This run uses the ASAP7 PDK with modified .lib files. The gates' delay, capacitance and power values were changed, so the results differ from those of the original ASAP7. The other PDK files (.lef, .gds, wire RC) are unchanged.

$ cat config.mk
export PLATFORM = asap7
export DESIGN_NAME = simon_verify_input
export DESIGN_NICKNAME = d
export VERILOG_FILES = /design/src/rtl/simon_pkg.sv /design/src/rtl/fsm_sig.sv /design/src/rtl/simon_press_detect.sv /design/src/rtl/simon_verify_input.sv
export SDC_FILE = /design/constraint.sdc
export NUM_CORES = 1
export LEC_CHECK = 0
export ABC_AREA = 1
export CORE_MARGIN = 1
export CORE_UTILIZATION = 60
export CORNER = TC
export CTS_CLUSTER_DIAMETER = 50
export DETAILED_ROUTE_END_ITERATION = 8
export DONT_BUFFER_PORTS = 1
export PLACE_DENSITY = 0.78
export SYNTH_ARGS = -nofsm -noshare
export SYNTH_HDL_FRONTEND = slang
export SYNTH_SLANG_ARGS = --single-unit
export TC_NLDM_LIB_FILES = /design/modified/asap7sc7p5t_AO_RVT_TT_nldm_211120.lib /design/modified/asap7sc7p5t_INVBUF_RVT_TT_nldm_220122.lib /design/modified/asap7sc7p5t_OA_RVT_TT_nldm_211120.lib /design/modified/asap7sc7p5t_SIMPLE_RVT_TT_nldm_211120.lib /design/modified/asap7sc7p5t_SEQ_RVT_TT_nldm_220123.lib
$ cat constraint.sdc
# times in ps, capacitances in fF
create_clock -name clk -period 550 [get_ports clk]
set_input_delay 27.5 -clock clk [delete_from_list [all_inputs] [get_ports clk]]
set_output_delay 27.5 -clock clk [all_outputs]
set_load 0.5 [all_outputs]
$ cat src/rtl/simon_pkg.sv
// Shared constants, types and helpers for the Simon Says input verifier.
package simon_pkg;
  localparam int SEQ_LEN = 33;
  localparam int COLOR_W = 2;
  localparam int BTN_W   = 4;
  localparam int ROUND_W = 6;

  typedef logic [COLOR_W-1:0] color_t;
  typedef color_t [SEQ_LEN-1:0] seq_t;

  typedef enum logic [1:0] {
    IDLE  = 2'd0,
    ARMED = 2'd1,
    PASS  = 2'd2,
    FAIL  = 2'd3
  } verify_state_t;

  localparam logic [ROUND_W-1:0] LAST_POS = ROUND_W'(SEQ_LEN - 1);

  // Index of the highest set button; only meaningful when exactly one bit is set.
  function automatic color_t btn_to_color(input logic [BTN_W-1:0] btn);
    color_t c;
    c = {COLOR_W{1'b0}};
    for (int i = 0; i < BTN_W; i++) begin
      if (btn[i]) begin
        c = color_t'(i);
      end
    end
    return c;
  endfunction

  function automatic logic btn_multi(input logic [BTN_W-1:0] btn);
    return (btn & (btn - BTN_W'(1))) != {BTN_W{1'b0}};
  endfunction
endpackage

$ cat src/rtl/fsm_sig.sv
// Handshake bundle between the game FSM and the input verifier.
interface fsm_sig;
  logic                         check_en;
  logic [simon_pkg::ROUND_W-1:0] check_round;
  logic                         round_pass;
  logic                         round_fail;

  modport fsm      (output check_en, check_round, input round_pass, round_fail);
  modport verifier (input check_en, check_round, output round_pass, round_fail);
endinterface

$ cat src/rtl/simon_press_detect.sv
// Button press edge detector; VERIFY_INPUT_SYNC_EN adds a two-flop synchronizer in front.
module simon_press_detect
  import simon_pkg::*;
(
  input  logic             clk,
  input  logic             reset,
  input  logic [BTN_W-1:0] player_input,
  output logic             press,
  output logic             multi_err,
  output color_t           color
);
  logic [BTN_W-1:0] sampled_s;
  logic [BTN_W-1:0] prev_r;

`ifdef VERIFY_INPUT_SYNC_EN
  logic [BTN_W-1:0] sync1_r;
  logic [BTN_W-1:0] sync2_r;

  // Two-flop synchronizer for asynchronous button levels.
  always_ff @(posedge clk) begin
    if (reset) begin
      sync1_r <= {BTN_W{1'b0}};
      sync2_r <= {BTN_W{1'b0}};
    end else begin
      sync1_r <= player_input;
      sync2_r <= sync1_r;
    end
  end

  assign sampled_s = sync2_r;
`else
  assign sampled_s = player_input;
`endif

  // Previous button levels, so a held button never re-triggers.
  always_ff @(posedge clk) begin
    if (reset) begin
      prev_r <= {BTN_W{1'b0}};
    end else begin
      prev_r <= sampled_s;
    end
  end

  assign press     = (sampled_s != {BTN_W{1'b0}}) && (prev_r == {BTN_W{1'b0}});
  assign multi_err = btn_multi(sampled_s);
  assign color     = btn_to_color(sampled_s);
endmodule

$ cat src/rtl/simon_verify_input.sv
// Compares player presses against the stored colour sequence for the current round.
// Optional input synchronizer: define VERIFY_INPUT_SYNC_EN.
module simon_verify_input
  import simon_pkg::*;
(
  input  logic               clk,
  input  logic               reset,
  input  seq_t               segment,
  input  logic [BTN_W-1:0]   player_input,
  input  logic               check_en,
  input  logic [ROUND_W-1:0] check_round,
  output logic               round_pass,
  output logic               round_fail,
  output logic [ROUND_W-1:0] position
);
  fsm_sig sig ();

  verify_state_t      state_r;
  logic [ROUND_W-1:0] position_r;
  logic [ROUND_W-1:0] round_r;
  logic               pass_r;
  logic               fail_r;
  logic               press_s;
  logic               multi_s;
  color_t             color_s;

  assign sig.check_en    = check_en;
  assign sig.check_round = check_round;
  assign sig.round_pass  = pass_r;
  assign sig.round_fail  = fail_r;
  assign round_pass      = sig.round_pass;
  assign round_fail      = sig.round_fail;
  assign position        = position_r;

  simon_press_detect u_press (
    .clk          (clk),
    .reset        (reset),
    .player_input (player_input),
    .press        (press_s),
    .multi_err    (multi_s),
    .color        (color_s)
  );

  // Round verification state machine; dropping check_en beats any press.
  always_ff @(posedge clk) begin
    if (reset) begin
      state_r    <= IDLE;
      position_r <= {ROUND_W{1'b0}};
      round_r    <= {ROUND_W{1'b0}};
      pass_r     <= 1'b0;
      fail_r     <= 1'b0;
    end else begin
      case (state_r)
        IDLE: begin
          pass_r     <= 1'b0;
          fail_r     <= 1'b0;
          position_r <= {ROUND_W{1'b0}};
          if (sig.check_en) begin
            round_r <= (sig.check_round > LAST_POS) ? LAST_POS : sig.check_round;
            state_r <= ARMED;
          end else begin
            state_r <= IDLE;
          end
        end
        ARMED: begin
          if (!sig.check_en) begin
            state_r    <= IDLE;
            position_r <= {ROUND_W{1'b0}};
            pass_r     <= 1'b0;
            fail_r     <= 1'b0;
          end else if (press_s) begin
            if (multi_s || (color_s != segment[position_r])) begin
              state_r <= FAIL;
              fail_r  <= 1'b1;
            end else if (position_r == round_r) begin
              state_r <= PASS;
              pass_r  <= 1'b1;
            end else begin
              position_r <= position_r + ROUND_W'(1);
            end
          end else begin
            state_r <= ARMED;
          end
        end
        PASS, FAIL: begin
          if (!sig.check_en) begin
            state_r    <= IDLE;
            position_r <= {ROUND_W{1'b0}};
            pass_r     <= 1'b0;
            fail_r     <= 1'b0;
          end else begin
            state_r <= state_r;
          end
        end
        default: begin
          state_r    <= IDLE;
          position_r <= {ROUND_W{1'b0}};
          pass_r     <= 1'b0;
          fail_r     <= 1'b0;
        end
      endcase
    end
  end
endmodule

$ cat asap7_excerpts/config.mk
# From asap7/config.mk (excerpt)
# A value set with ?= is a default, which the design's own settings replace.
export DONT_USE_CELLS          = *x1p*_ASAP7* *xp*_ASAP7*
export DONT_USE_CELLS          += SDF* ICG*
export MIN_ROUTING_LAYER       ?= M2
export MIN_CLK_ROUTING_LAYER   ?= M4
export MAX_ROUTING_LAYER       ?= M7
$ cat asap7_excerpts/tech.lef
# From asap7/lef/asap7_tech_1x_201209.lef (excerpt)
LAYER M1
  TYPE ROUTING ;
  DIRECTION VERTICAL ;
  PITCH 0.036 ;
  WIDTH 0.018 ;
END M1
LAYER M2
  TYPE ROUTING ;
  DIRECTION HORIZONTAL ;
  WIDTH 0.018 ;
  PITCH 0.045 0.036 ;
END M2
LAYER M3
  TYPE ROUTING ;
  DIRECTION VERTICAL ;
  PITCH 0.036 ;
  WIDTH 0.018 ;
END M3
LAYER M4
  TYPE ROUTING ;
  DIRECTION HORIZONTAL ;
  PITCH 0.048 ;
  WIDTH 0.024 ;
END M4
LAYER M5
  TYPE ROUTING ;
  DIRECTION VERTICAL ;
  PITCH 0.048 ;
  WIDTH 0.024 ;
END M5
LAYER M6
  TYPE ROUTING ;
  DIRECTION HORIZONTAL ;
  PITCH 0.064 ;
  WIDTH 0.032 ;
END M6
LAYER M7
  TYPE ROUTING ;
  DIRECTION VERTICAL ;
  PITCH 0.064 ;
  WIDTH 0.032 ;
  TYPE ROUTING ;
  DIRECTION VERTICAL ;
END M7
# From asap7/lef/asap7sc7p5t_28_R_1x_220121a.lef (excerpt)
SITE asap7sc7p5t
  CLASS CORE ;
  SIZE 0.054 BY 0.270 ;
END asap7sc7p5t
$ cat asap7_excerpts/setRC.tcl
# From asap7/setRC.tcl (excerpt)
# kohm/um and fF/um, for estimates until the routed wires are extracted.
set_layer_rc -layer M2 -resistance 4.62311E-02 -capacitance 1.84542E-01
set_layer_rc -layer M3 -resistance 3.63251E-02 -capacitance 1.53955E-01
set_layer_rc -layer M4 -resistance 2.03083E-02 -capacitance 1.89434E-01
set_layer_rc -layer M5 -resistance 1.93005E-02 -capacitance 1.71593E-01
set_layer_rc -layer M6 -resistance 1.18619E-02 -capacitance 1.76146E-01
set_layer_rc -layer M7 -resistance 1.25311E-02 -capacitance 1.47030E-01
set_wire_rc -signal -resistance 3.23151E-02 -capacitance 1.73323E-01
set_wire_rc -clock -resistance 5.13971E-02 -capacitance 1.44549E-01
$ cat asap7_excerpts/modified/cells.lib
/* modified .lib: these are not the original PDK's values */
/* An excerpt, not the whole library; the values are the modified ones that the flow read. Cells:
   for some kinds of gate, the type with the most instances after synthesis of run 1. It also covers
   part of the worst setup path after layout of run 1. Some of that path's arcs have their delay
   table, with only the index points near the path's slews and loads. The other tables are samples,
   cut to their first index points. All files have the units and conditions of the first. Everything
   else is left out. */
/* /design/modified/asap7sc7p5t_AO_RVT_TT_nldm_211120.lib (modified) */
library (asap7sc7p5t_AO_RVT_TT_nldm_211120) {
  delay_model : table_lookup;
  capacitive_load_unit (1,ff);
  leakage_power_unit : "1pW";
  time_unit : "1ps";
  voltage_unit : "1V";
  nom_voltage : 0.7;
  lu_table_template (delay_template_7x7_x1) {
    variable_1 : input_net_transition;
    variable_2 : total_output_net_capacitance;
  }
  power_lut_template (power_template_7x7_x1) {
    variable_1 : input_transition_time;
    variable_2 : total_output_net_capacitance;
  }
  cell (AOI21x1_ASAP7_75t_R) {
    area : 0.11664;
    leakage_power () {
      value : 148.542;
    }
    pin (Y) {
      direction : output;
      function : "(!A1 * !B) + (!A2 * !B)";
      timing () {
        related_pin : "A2";
        timing_sense : negative_unate;
        timing_type : combinational;
        cell_rise (delay_template_7x7_x1) {
          index_1 ("5, 10, 20");
          index_2 ("0.72, 1.44, 2.88, 5.76");
          values ( \
            "6.97231, 8.8961, 12.7052, 20.2953", \
            "7.9048, 9.85232, 13.6658, 21.2698", \
            "9.59908, 11.6754, 15.5157, 23.1164" \
          );
        }
      }
      internal_power () {
        related_pin : "B";
        when : "(!A1 * !A2)";
        rise_power (power_template_7x7_x1) {
          index_1 ("5, 10");
          index_2 ("0.36, 0.72");
          values ( \
            "0.142048, 0.144258", \
            "0.138831, 0.14158" \
          );
        }
      }
    }
    pin (A1) {
      direction : input;
      capacitance : 0.867766;
    }
    pin (A2) {
      direction : input;
      capacitance : 0.751365;
    }
    pin (B) {
      direction : input;
      capacitance : 0.884809;
    }
  }
}
/* /design/modified/asap7sc7p5t_INVBUF_RVT_TT_nldm_220122.lib (modified) */
library (asap7sc7p5t_INVBUF_RVT_TT_nldm_211120) {
  lu_table_template (delay_template_7x7_x1) {
    variable_1 : input_net_transition;
    variable_2 : total_output_net_capacitance;
  }
  cell (BUFx2_ASAP7_75t_R) {
    area : 0.0729;
    leakage_power () {
      value : 227.831;
    }
    pin (Y) {
      direction : output;
      function : "A";
      timing () {
        related_pin : "A";
        timing_sense : positive_unate;
        timing_type : combinational;
        cell_rise (delay_template_7x7_x1) {
          index_1 ("5, 10, 20");
          index_2 ("1.44, 2.88");
          values ( \
            "8.74094, 10.4523", \
            "9.65848, 11.3339", \
            "11.3259, 13.0127" \
          );
        }
      }
    }
    pin (A) {
      direction : input;
      capacitance : 0.406052;
    }
  }
  cell (INVx1_ASAP7_75t_R) {
    area : 0.04374;
    leakage_power () {
      value : 71.1107;
    }
    pin (Y) {
      direction : output;
      function : "!A";
      timing () {
        related_pin : "A";
        timing_sense : negative_unate;
        timing_type : combinational;
        cell_rise (delay_template_7x7_x1) {
          index_1 ("5, 10, 20");
          index_2 ("0.72, 1.44, 2.88");
          values ( \
            "6.28551, 8.95554, 14.1737", \
            "7.91642, 10.5705, 15.7547", \
            "10.5498, 13.8944, 19.2598" \
          );
        }
      }
    }
    pin (A) {
      direction : input;
      capacitance : 0.68812;
    }
  }
}
/* /design/modified/asap7sc7p5t_OA_RVT_TT_nldm_211120.lib (modified) */
library (asap7sc7p5t_OA_RVT_TT_nldm_211120) {
  lu_table_template (delay_template_7x7_x1) {
    variable_1 : input_net_transition;
    variable_2 : total_output_net_capacitance;
  }
  power_lut_template (power_template_7x7_x1) {
    variable_1 : input_transition_time;
    variable_2 : total_output_net_capacitance;
  }
  cell (OAI21x1_ASAP7_75t_R) {
    area : 0.11664;
    leakage_power () {
      value : 280.17;
    }
    pin (Y) {
      direction : output;
      function : "(!A1 * !A2) + (!B)";
      timing () {
        related_pin : "A2";
        timing_sense : negative_unate;
        timing_type : combinational;
        cell_fall (delay_template_7x7_x1) {
          index_1 ("5, 10, 20");
          index_2 ("0.72, 1.44");
          values ( \
            "6.35017, 8.02192", \
            "7.3203, 9.00632", \
            "8.89528, 10.7985" \
          );
        }
      }
      internal_power () {
        related_pin : "B";
        when : "(!A1 * A2)";
        rise_power (power_template_7x7_x1) {
          index_1 ("5, 10, 20");
          index_2 ("0.72, 1.44");
          values ( \
            "0.336616, 0.340231", \
            "0.326811, 0.333359", \
            "0.32255, 0.324464" \
          );
        }
      }
    }
    pin (A1) {
      direction : input;
      capacitance : 0.867672;
    }
    pin (A2) {
      direction : input;
      capacitance : 0.742948;
    }
    pin (B) {
      direction : input;
      capacitance : 0.975538;
    }
  }
}
/* /design/modified/asap7sc7p5t_SIMPLE_RVT_TT_nldm_211120.lib (modified) */
library (asap7sc7p5t_SIMPLE_RVT_TT_nldm_211120) {
  lu_table_template (delay_template_7x7_x1) {
    variable_1 : input_net_transition;
    variable_2 : total_output_net_capacitance;
  }
  cell (AND2x2_ASAP7_75t_R) {
    area : 0.08748;
    leakage_power () {
      value : 202.211;
    }
    pin (Y) {
      direction : output;
      function : "(A * B)";
      timing () {
        related_pin : "A";
        timing_sense : positive_unate;
        timing_type : combinational;
        cell_fall (delay_template_7x7_x1) {
          index_1 ("5, 10");
          index_2 ("1.44, 2.88, 5.76");
          values ( \
            "13.9943, 16.1867, 19.9093", \
            "15.2075, 17.4676, 21.1366" \
          );
        }
      }
    }
    pin (A) {
      direction : input;
      capacitance : 0.434993;
    }
    pin (B) {
      direction : input;
      capacitance : 0.47369;
    }
  }
  cell (NAND2x1_ASAP7_75t_R) {
    area : 0.08748;
    leakage_power () {
      value : 206.192;
    }
    pin (Y) {
      direction : output;
      function : "(!A) + (!B)";
      timing () {
        related_pin : "A";
        timing_sense : negative_unate;
        timing_type : combinational;
        cell_rise (delay_template_7x7_x1) {
          index_1 ("5, 10");
          index_2 ("0.72, 1.44");
          values ( \
            "9.6507, 12.4074", \
            "11.246, 14.0932" \
          );
        }
      }
    }
    pin (A) {
      direction : input;
      capacitance : 0.940674;
    }
    pin (B) {
      direction : input;
      capacitance : 0.940814;
    }
  }
  cell (NOR2x1_ASAP7_75t_R) {
    area : 0.08748;
    leakage_power () {
      value : 91.0897;
    }
    pin (Y) {
      direction : output;
      function : "(!A * !B)";
      timing () {
        related_pin : "B";
        timing_sense : negative_unate;
        timing_type : combinational;
        cell_fall (delay_template_7x7_x1) {
          index_1 ("20, 40");
          index_2 ("5.76, 11.52");
          values ( \
            "21.0953, 34.5736", \
            "26.2035, 39.6492" \
          );
        }
      }
    }
    pin (A) {
      direction : input;
      capacitance : 0.811102;
    }
    pin (B) {
      direction : input;
      capacitance : 0.823916;
    }
  }
  cell (OR3x1_ASAP7_75t_R) {
    area : 0.08748;
    leakage_power () {
      value : 158.058;
    }
    pin (Y) {
      direction : output;
      function : "(A) + (B) + (C)";
      timing () {
        related_pin : "A";
        timing_sense : positive_unate;
        timing_type : combinational;
        cell_rise (delay_template_7x7_x1) {
          index_1 ("5, 10, 20");
          index_2 ("0.72, 1.44");
          values ( \
            "9.97853, 12.2737", \
            "11.2353, 13.5262", \
            "13.3915, 15.688" \
          );
        }
      }
    }
    pin (A) {
      direction : input;
      capacitance : 0.437717;
    }
    pin (B) {
      direction : input;
      capacitance : 0.409266;
    }
    pin (C) {
      direction : input;
      capacitance : 0.409478;
    }
  }
  cell (XOR2x2_ASAP7_75t_R) {
    area : 0.16038;
    leakage_power () {
      value : 248.867;
    }
    pin (Y) {
      direction : output;
      function : "(A * !B) + (!A * B)";
      timing () {
        related_pin : "A";
        timing_sense : positive_unate;
        timing_type : combinational;
        when : "!B";
        cell_rise (delay_template_7x7_x1) {
          index_1 ("5, 10");
          index_2 ("1.44, 2.88, 5.76");
          values ( \
            "19.0378, 22.2665, 27.8", \
            "20.0348, 23.2613, 28.7947" \
          );
        }
      }
    }
    pin (A) {
      direction : input;
      capacitance : 0.976087;
    }
    pin (B) {
      direction : input;
      capacitance : 1.03035;
    }
  }
}
/* /design/modified/asap7sc7p5t_SEQ_RVT_TT_nldm_220123.lib (modified) */
library (asap7sc7p5t_SEQ_RVT_TT_nldm_220123) {
  lu_table_template (delay_template_7x7) {
    variable_1 : input_net_transition;
    variable_2 : total_output_net_capacitance;
  }
  power_lut_template (passive_power_template_7x1) {
    variable_1 : input_transition_time;
  }
  cell (DFFHQNx1_ASAP7_75t_R) {
    area : 0.2916;
    leakage_power () {
      value : 261.9;
    }
    pin (QN) {
      direction : output;
      function : "IQN";
      timing () {
        related_pin : "CLK";
        timing_sense : non_unate;
        timing_type : rising_edge;
        cell_rise (delay_template_7x7) {
          index_1 ("10, 20");
          index_2 ("11.52, 23.04, 46.08");
          values ( \
            "68.8579, 100.811, 164.361", \
            "71.1396, 103.096, 166.639" \
          );
        }
      }
    }
    pin (CLK) {
      direction : input;
      capacitance : 0.41302;
      internal_power () {
        when : "(!D * !QN)";
        fall_power (passive_power_template_7x1) {
          index_1 ("5, 10, 20");
          values ( \
            "0.327087, 0.325131, 0.321768" \
          );
        }
      }
    }
    pin (D) {
      direction : input;
      capacitance : 0.486175;
    }
    ff (IQN,IQNN) {
      clocked_on : "CLK";
      next_state : "!D";
    }
  }
}
(results with the modified .lib)
; ---- Use of the excerpt's cells after synthesis of run 1
[synth_cells_by_type]
columns = cell_type, count, total_area_um2
row1 = INVx1, 38, 1.662
row2 = OAI21x1, 37, 4.316
row3 = AOI21x1, 32, 3.732
row4 = NOR2x1, 30, 2.624
row5 = AND2x2, 21, 1.837
row6 = DFFHQNx1, 20, 5.832
row7 = NAND2x1, 13, 1.137
row8 = BUFx2, 9, 0.656
row9 = OR3x1, 5, 0.437
row10 = XOR2x2, 3, 0.481
row11 = types not in the excerpt (23), 84, 10.877
row12 = total, 292, 33.592

; ---- Cell delays on the worst setup path of the routed design of run 1
; Loads are pin plus wire capacitance. Wire resistance can move a delay away from a plain table lookup.
[layout_launch]
kind = flip-flop to flip-flop
launch_clk_at_ps = 22.6
[layout_arcs]
columns = cell_type, arc, edge_in_out, input_wire_delay_ps, input_transition_ps, fanout, load_cap_fF, arc_delay_ps, out_arrival_ps
row1 = DFFHQNx1, CLK to QN, rise to rise, 0.0, 17.6, 24, 25.30, 107.4, 130.0
row2 = NOR2x2, B to Y, rise to fall, 1.4, 167.6, 13, 10.56, 45.8, 177.1
row3 = AND2x2, B to Y, fall to fall, 0.8, 56.6, 1, 1.02, 23.5, 201.4
row4 = NOR3x1, C to Y, fall to rise, 0.0, 7.0, 1, 0.92, 9.6, 211.1
row5 = OAI21x1, A2 to Y, rise to fall, 0.1, 12.0, 1, 0.51, 7.1, 218.3
row6 = AND2x2, A to Y, fall to fall, 0.0, 8.6, 1, 0.86, 13.9, 232.3
row7 = AOI21x1, A2 to Y, fall to rise, 0.1, 5.6, 4, 3.62, 14.6, 246.9
row8 = AND2x4, B to Y, rise to rise, 0.5, 26.3, 1, 1.58, 16.3, 263.7
row9 = NOR2x2, A to Y, rise to fall, 0.1, 6.3, 2, 1.62, 6.8, 270.7
row10 = AOI21x1, A2 to Y, fall to rise, 0.1, 8.4, 3, 2.84, 13.2, 284.0
row11 = NOR2x1, B to Y, rise to fall, 0.2, 25.7, 11, 9.75, 30.9, 315.1
row12 = AND2x4, B to Y, fall to fall, 1.7, 55.5, 1, 1.69, 22.4, 339.1
row13 = NOR2x2, A to Y, fall to rise, 0.1, 6.5, 1, 0.53, 5.8, 345.1
[layout_path_end]
t_arrival_ps = 345.1
t_required_ps = 564.5
setup_slack_ps = 219.4

(results with the modified .lib)
==> key figures, run 1 <==
Floorplanning
  – Cell Rows: 27
  – DIE WIDTH: 9.482 um
  – Core Region: roughly 54 um2
  – I/O pins: 87
  – Die ar.: 89.91 um2
  – Initial Utilization: 61.84%
  – Die height: 9.482 um

Finish
  – Inserted Diodes: 0
  – Final #Nets: 358
  – Final Cell Area: 33.32 um2
  – Area added between synthesis and finish: -0.8237%
  – Share of cells above drive strength 1: between 20% and 30%

Global route
  – Grt total ovfl: 0
  – GR Util M3: 17.94%
  – Routing usage on M2: 18.92%
  – Largest net degree at the start of global routing: 36
  – GR Layer Usage M4: 3.032%
  – Most used routing layer: M2
  – First-pass GRT wire length: 1044 um
  – Vias in the first global route: 2312
  – Overall routing resource usage: under 10%

Placement
  – Dpl hpwl: 530.8 um
  – Placed inst area: approximately 33 um2
  – Port Buf Inserts: 0
  – GPL Wtd Cong: 0.5474

Routing
  – Via count: 2283
  – M4 wire length: 85 um
  – DRT Pass-1 Iters: 3
  – Detailed Route WL: 629 um
  – Post-route ant nets: 0
  – DR DRC count: 0
  – M3 wire length: 287 um
  – Starting DRC count in detailed routing: 17
  – DR vias/cell: roughly 7
  – Wire length on M2: about 210 um
  – Drt wl/cell: about 1.9 um

Logic synthesis
  – Asr flop ratio synth: 0%
  – Distinct cells, synth: 33
  – Area contributors post-synth: DFFHQNx1, OAI21x1, AOI21x1
  – Primary FF master, synth: DFFHQNx1
  – Synthesized area: 33.59 um2
  – Top cell type's share of synthesized area: 17.36%
  – Syn nets: 371
  – Syn_area_per_cell: about 0.12 um2
  – Sequential area share after synthesis: 17.36%
  – Yosys top cell by area: DFFHQNx1
  – Synth Register Bits: 20
  – Yosys warning count: 1
  – Post-Synthesis Cells: 292

Worst setup path
  – WP data required: between 500 and 600 ps
  – Crit start category: register
  – Worst path arrival time: about 350 ps
  – Worst Setup End Kind: register
  – CP max FO: 24
  – Worst Setup Path Type: reg -> reg

Timing
  – RSZ-0062 raised after global routing: false
  – Max Fclk: 3.024 GHz
  – Clock Skew: 2.160 ps
  – Clock period minus worst slack: 330.6 ps
  – Final Hold Fails: 0
  – Period utilisation layout: between 60 and 70%
  – Total negative slack: 0 ps
  – Max-slew headroom: 47.58%
  – Final Slew Violations: 0
  – Final setup violation count: 0
  – Actual slew at the worst max-slew pin: 167.7 ps

Status
  – Outcome: finished clean

Power and ir drop
  – Worst ir drop on vdd: 784.9 uV
  – P per Cell Area: 3657 mW/mm2
  – Leakage: 0.03833 uW

CTS
  – H-tree lvl count: 1
  – TritonCTS Buffers: 3
  – Post-CTS Setup Bufs: 0
  – Clk buf depth: 2
  – Skew-Pair Late Insertion Delay: 23 ps
  – Reg clk slew, reported paths: 18 ps
  – CTS tree: built
  – Clock root buffer: BUFx2
  – Clk sinks: 20

Run
  – Max_cap viols: 0

Hold path
  – Hold Crit Class: in -> reg
==> kinds of logic after synthesis <==
logic type      Yosys count  share of synthesized area [%]
buf+inv                  63                          14.67
flops                    20                          17.36
simple gates             99                          29.86
xor+xnor                  5                          2.474
compound gates          105                          35.63
==> synth_stat cells (2+ instances only) <==
| master | n |
|---|---|
| BUFx12f | 4 |
| NAND3x1 | 2 |
| BUFx3 | 2 |
| AO21x1 | 17 |
| INVx2 | 2 |
| OA211x2 | 5 |
| AND2x2 | 21 |
| AND2x4 | 5 |
| NOR2x2 | 9 |
| AOI22x1 | 3 |
| OAI21x1 | 37 |
| AOI21x1 | 32 |
| NAND2x1 | 13 |
| AND5x1 | 3 |
| BUFx4f | 2 |
| AOI211x1 | 4 |
| XOR2x2 | 3 |
| BUFx2 | 9 |
| AND3x1 | 5 |
| NOR2x1 | 30 |
| NOR3x1 | 4 |
| INVx1 | 38 |
| DFFHQNx1 | 20 |
| OA21x2 | 7 |
| OR3x1 | 5 |
| BUFx6f | 3 |
==> report_power, final <==
group | internal (uW) | total, uW | leakage (uW) | switching, uW
clock network | 9.35 | 22.3 | 0.00120 | 13.0
logic | 25.4 | 65.5 | 0.0320 | 40.1
registers | 27.4 | 34.0 | 0.00512 | 6.59
==> critical path: stages, from the launching register on <==
cell	delay (ps)
DFFHQNx1	107
NOR2x2	46
AND2x2	24
NOR3x1	10
OAI21x1	7
AND2x2	14
AOI21x1	15
AND2x4	16
NOR2x2	7
AOI21x1	13
NOR2x1	31
AND2x4	22
NOR2x2	6
==> per-layer routing <==
metal	part of all wire, %	up-vias
M5	6.8	0
M6	0	0
M4	14	44
M3	46	168
M2	34	1146
M7	0	-
M1	-	925
==> state kept, by name, indices dropped and copies added, names as in the netlist <==
signal,cells
state_r,2
round_r,6
round_fail,1
round_pass,1
position,6
u_press.prev_r,4
==> metrics by stage <==
stage | cells | util, % | total power, uW | hold WS (ps) | setup WS [ps]
floorplan | 292 | - | 98.45 | 23.37 | 339.2
global placement | 327 | 60.20 | 99.38 | 24.28 | 220.7
detailed placement | 327 | 60.20 | 100.1 | 24.50 | 217.0
CTS | 332 | 61.33 | 122.2 | 5.884 | 219.0
global route | 332 | 61.33 | 127.6 | 4.293 | 201.1
finish | 332 | 61.33 | 121.8 | 5.407 | 219.4
==> layout by cell type (no fill, tap or decap) <==
cell type	Yosys	layout
AOI211x1	4	4
XOR2x2	3	3
AND3x1	5	5
OR3x1	5	5
NAND2x1	13	13
BUFx16f	0	1
AND5x1	3	3
AOI21x1	32	32
CKINVDCx16	1	1
AO21x1	17	17
OA21x2	7	7
INVx2	2	2
AOI22x1	3	3
AND2x4	5	5
NOR2x2	9	9
NAND3x1	2	2
XNOR2x1	1	1
OA211x2	5	5
INVx4	1	1
OR2x2	1	1
OR5x1	1	1
BUFx3	2	1
DFFHQNx1	20	20
NOR2x1	30	30
XOR2x1	1	1
OAI21x1	37	37
INVx1	38	38
NOR3x1	4	4
INVx3	1	1
AND2x2	21	21
BUFx2	9	4
==> worst paths after layout <==
path                         from           endpoint  slack (ps)  depth (start not counted)
setup / recovery      position[1]        position[2]         219                         12
hold / removal    player_input[2]  u_press.prev_r[2]           5                          2
setup reg to reg      position[1]        position[2]         219                         12
hold reg to reg        round_r[5]         round_r[5]          38                          1
==> cell type report <==
class / instances / area [um2]
clock buffer: 4 / 0.5395
fill: 326 / 21.01
inverter: 43 / 2.377
multi-input combinational: 209 / 22.83
sequential: 20 / 5.832
tap: 54 / 1.575
timing repair buffer: 2 / 0.1604
==> repair_timing <==
| item | 4_1_cts | 5_1_grt |
|---|---|---|
| endpoints found under the hold margin | 3 | 0 |
| endpoints found under the setup margin | 0 | 0 |
| hold buffers | 1 | 0 |
| gates resized for setup | 0 | 0 |
(Power assumes the default switching activity.)
==> inputs of run 2 (changes only) <==
CORE_UTILIZATION = 58   (was 60)
PLACE_DENSITY = 0.79   (was 0.78)
clock period = 300 ps   (was 550 ps; I/O delays follow)
(results with the modified .lib)
==> run 2 against run 1 <==
Against the previous run:
- critical path depth grew 1
- register-to-register slack lost 200 ps
- worst setup slack lost 200 ps
==> key figures, run 2 (synthesis gave the netlist of run 1 again) <==
Power and ir drop
  – Worst ir drop on vdd: 1691 uV
  – P per Cell Area: between 6000 and 7000 mW/mm2
  – Pwr Total: roughly 210 uW
  – Leakage: 0.04012 uW

Timing
  – Clock period minus worst slack: 279.7 ps
  – Max Fclk: 3.576 GHz
  – RSZ-0062 raised after global routing: false
  – Period utilisation layout: 93.22%
  – Final Hold Fails: 0
  – Actual slew at the worst max-slew pin: 109.9 ps
  – Final setup violation count: 0
  – Max-slew headroom: 65.67%
  – Total negative slack: 0 ps
  – Clock Skew: roughly 1.9 ps
  – Final Slew Violations: 0

Worst setup path
  – Max stage delay on crit path: around 40 ps
  – WP data required: 314 ps
  – Worst path arrival time: 294 ps
  – Worst Setup End Kind: register
  – Worst Setup Path Type: reg -> reg
  – CP max FO: 37
  – Crit path max-delay family: simple AND/OR/NAND/NOR gates
  – Worst-path cell chain: BUFx6f, NOR2x2, NAND2x1, NAND3x1, AOI21x1, NAND2x1, AOI21x1, AND2x4, NOR2x2, AOI21x1, NOR2x1, AND2x2, NOR2x2
  – Critical-path top delay cell: DFFHQNx1
  – CP bufs+invs: 1
  – Crit start category: register

Floorplanning
  – Core Region: 55.11 um2
  – I/O pins: between 80 and 90
  – Die height: 9.610 um
  – Initial Utilization: 60.95%
  – DIE WIDTH: 9.610 um
  – Cell Rows: 27
  – Die ar.: 92.35 um2

Finish
  – Final #Nets: between 300 and 400
  – Most common cell after layout, fill and taps aside: INVx1
  – Commonest non-fill, non-tap cells in the layout: INVx1, OAI21x1, AOI21x1
  – Final Non-Filler Cells: 343
  – Share of cells above drive strength 1: 25.26%
  – Final Core Density: between 60% and 70%
  – Area added between synthesis and finish: 1.346%
  – Layout fillers: roughly 320
  – Inserted Diodes: 0

Run
  – Max_cap viols: 0

Placement
  – Dpl hpwl: between 500 and 600 um
  – GPL Wtd Cong: 0.5298
  – Placed Cells: 332
  – Port Buf Inserts: 0

Routing
  – Detailed Route WL: about 630 um
  – DRT Pass-1 Iters: 3
  – DR DRC count: 0
  – Via count: 2322
  – Drt wl/cell: 1.848 um
  – DR vias/cell: roughly 6.8
  – Starting DRC count in detailed routing: 54
  – Post-route ant nets: 0

Global route
  – Overall routing resource usage: 8.463%
  – Vias in the first global route: 2325
  – Grt total ovfl: 0
  – Largest net degree at the start of global routing: 38
  – First-pass GRT wire length: around 1000 um

CTS
  – Reg clk slew, reported paths: 17 ps
  – H-tree lvl count: 1
  – CTS tree: built
  – Clk buf depth: 2
  – Post-CTS Resized: 0
  – TritonCTS Buffers: 3
  – Clk sinks: 20
  – Skew-Pair Late Insertion Delay: 22 ps
  – Clock root buffer: BUFx2

Hold path
  – Hold Crit Class: in -> reg

Status
  – Outcome: finished clean
-- run 2: path summary, 6_finish.rpt --
kind / start / cells after the start / end / slack, ps
max reg2reg: position[0] / 13 / position[5] / 20
max: position[0] / 13 / position[5] / 20
min: player_input[0] / 2 / u_press.prev_r[0] / 2
min reg2reg: round_r[5] / 1 / round_r[5] / 37
-- run 2: worst reg2reg max path: stages, from the launching register on --
cell,delay [ps]
DFFHQNx1,40
BUFx6f,14
NOR2x2,52
NAND2x1,20
NAND3x1,12
AOI21x1,9
NAND2x1,10
AOI21x1,16
AND2x4,17
NOR2x2,7
AOI21x1,13
NOR2x1,30
AND2x2,25
NOR2x2,6
-- run 2: layer usage --
metal / global-route usage, % / wire length, um / vias up
M3: 16.36 / 276 / 143
M7: 0 / 0 / -
M4: 3.923 / 88 / 56
M1: - / - / 947
M2: 17.66 / 215 / 1176
M5: 3.430 / 53 / 0
M6: 0 / 0 / 0
-- run 2: what timing repair did --
item | CTS | global route
hold endpoints to repair | 7 | 0
hold buffers | 7 | 0
setup buffers | 0 | 0
-- run 2: cell type report --
cell class / count / area (um2) / share of cell area [%]
clock buffers: 4 / 0.3353 / 0.9850
flip-flops and latches: 20 / 5.832 / 17.13
repair buffers: 13 / 1.094 / 3.212
well taps: 54 / 1.575 / 4.625
inverters: 43 / 2.377 / 6.981
multi-input cells: 209 / 22.83 / 67.07
-- run 2: report_power, final --
part	internal [uW]	switching (uW)
Combinational	47.5	80.8
Clock	8.64	22.4
Sequential	50.3	4.81
-- run 2: per-stage QoR --
stage,hold slack (ps),setup WS (ps),area [um2]
after detailed placement,11.86,36.21,33.20
after global placement,11.91,43.17,33.20
after floorplan,10.87,89.16,33.59
final,2.350,20.33,34.04
after global routing,1.675,11.58,34.04
after CTS,2.261,36.93,34.04
==> inputs of run 3 (changes only) <==
BUFFER_PORTS_ARGS = -buffer_cell BUFx2_ASAP7_75t_R   (was not set)
CORE_UTILIZATION = 48   (was 58)
CTS_CLUSTER_DIAMETER = 20   (was 50)
DONT_BUFFER_PORTS = not set   (was 1)
PLACE_DENSITY = 0.8   (was 0.79)
(results with the modified .lib)
==> run 3 against run 2 <==
Against the previous run:
- clock skew down 0.35 ps
- combinational power up 11%
- sequential power up 2%
- total power up 4.3%
- worst hold slack better by 3.0 ps
- global-route usage down 0.36 points
- sequential share of layout area down 2.6 points
- non-clock buffer count up 81
- maximum frequency up 4.7%
- via count up 14%
- clock power down 18%
- first-iteration DRC count down 33%
- critical endpoint unchanged
- largest cell class unchanged
- largest power group unchanged
==> key figures, run 3 (synthesis gave the netlist of run 1 again) <==
Placement
  – Post-Place Worst Slack: roughly 31 ps
  – Placed inst area: 39.73 um2
  – Dpl hpwl: 596.4 um
  – Port Buf Inserts: 86
  – GPL Wtd Cong: 0.5418

Power and ir drop
  – Worst ir drop on vdd: 1568 uV
  – P per Cell Area: 5591 mW/mm2
  – Cell-internal power: 111.1 uW
  – P_sw: 112.6 uW
  – Sw frac: 50.33%
  – Sequential power share: around a quarter
  – Clock power share: 11.4%
  – Leakage: 0.04987 uW
  – Pwr Total: 223.8 uW
  – Combinational power share: 63.5%

Finish
  – Layout fillers: 395
  – Commonest non-fill, non-tap cells in the layout: BUFx2, INVx1, OAI21x1
  – Final Cell Area: between 40 and 50 um2
  – Inserted Diodes: 0
  – Most common cell after layout, fill and taps aside: BUFx2
  – Area added between synthesis and finish: 19.14%
  – Share of cells above drive strength 1: 41.46%
  – Final #Nets: 450

Floorplanning
  – I/O pins: just under 90
  – Initial Utilization: between 40 and 50%
  – Die ar.: roughly 110 um2
  – Cell Rows: 30
  – Die height: a little over 10 um
  – DIE WIDTH: just over 10 um
  – Core Region: 67.36 um2

Routing
  – Starting DRC count in detailed routing: 36
  – DRT Pass-1 Iters: 4
  – Post-route ant nets: 0
  – Via count: 2643
  – Detailed Route WL: about 700 um
  – DR DRC count: 0
  – DR vias/cell: 6.161
  – Drt wl/cell: 1.629 um

CTS
  – H-tree lvl count: 1
  – Skew-Pair Late Insertion Delay: 21 ps
  – Clk sinks: 20
  – Reg clk slew, reported paths: 15 ps
  – Clock root buffer: BUFx2
  – CTS tree: built
  – Clk buf depth: 2
  – Post-CTS Resized: 0
  – TritonCTS Buffers: 3

Timing
  – Final Slew Violations: 0
  – Clock Skew: 1.539 ps
  – Period utilisation layout: 89.04%
  – Actual slew at the worst max-slew pin: 115.4 ps
  – Max Fclk: about 3.7 GHz
  – RSZ-0062 raised after global routing: false
  – Max-slew headroom: 63.93%
  – Final worst slack: around 33 ps
  – Total negative slack: 0 ps
  – Final Hold Fails: 0
  – Final setup violation count: 0
  – Clock period minus worst slack: 267.1 ps

Global route
  – Overall routing resource usage: 8.105%
  – Largest net degree at the start of global routing: 20
  – First-pass GRT wire length: approximately 1200 um
  – Vias in the first global route: 2655
  – Grt total ovfl: 0

Worst setup path
  – WP data required: about 310 ps
  – CP max FO: 13
  – Worst path arrival time: ~280 ps
  – Worst Setup Path Type: reg -> reg
  – Worst Setup End Kind: register
  – Crit start category: register

Run
  – Max_cap viols: 0

Hold path
  – Hold Crit Class: in -> reg

Status
  – Outcome: finished clean
## run 3: metal layers
layer	wire length, um	up-vias	GRT usage (%)
M5	40	0	2.979
M7	0	-	0
M4	71	35	1.859
M2	274	1364	18.50
M1	-	1109	-
M6	0	0	0
M3	313	135	15.99
## run 3: worst paths after layout
kind                                 startpoint           endpoint  slack, ps  cells past startpoint
worst min-delay path            player_input[0]  u_press.prev_r[0]          5                      2
worst max register to register      position[0]        position[5]         33                     14
worst min register to register       round_r[5]         round_r[5]         38                      1
worst max-delay path                position[0]        position[5]         33                     14
## run 3: power groups by stage
| stage | clock [uW] | sequential [uW] | combinational (uW) |
|---|---|---|---|
| 6_report | 25.4 | 56.2 | 142 |
| 4_1_cts | 26.1 | 56.3 | 143 |
| 3_5_place_dp | 0 | 57.7 | 142 |
| 2_1_floorplan | 0 | 55.0 | 125 |
| 5_1_grt | 27.8 | 56.6 | 151 |
| 3_3_place_gp | 0 | 57.4 | 141 |
## run 3: metrics by stage
stage,cells,utilization [%],hold slack (ps)
floorplan,292,-,10.87
global placement,425,58.98,23.99
detailed placement,425,58.98,23.91
CTS,429,59.42,4.952
global route,429,59.42,4.242
finish,429,59.42,5.319
## run 3: final cells by class
type | instances | area, um2 | area share (%)
multi-input cells | 209 | 22.83 | 57.05
repair buffers | 94 | 7.013 | 17.52
flip-flops and latches | 20 | 5.832 | 14.57
inverters | 43 | 2.377 | 5.938
well taps | 60 | 1.750 | 4.372
clock buffers | 3 | 0.2187 | 0.5464
## run 3: worst max-delay path: stages (launching register included)
cell and delay (ps):
DFFHQNx1 53, BUFx6f 19, CKINVDCx16 9, NOR2x2 12, AO21x1 19, NOR3x1 8
OAI21x1 7, AND2x2 14, AOI21x1 15, AND2x4 17, NOR2x2 7, AOI21x1 13
NOR2x1 31, AND2x2 24, NOR2x2 6
## run 3: what timing repair did
action	4_1_cts	5_1_grt
hold buffers	1	0
setup buffers	0	0
endpoints found under the hold margin	1	0
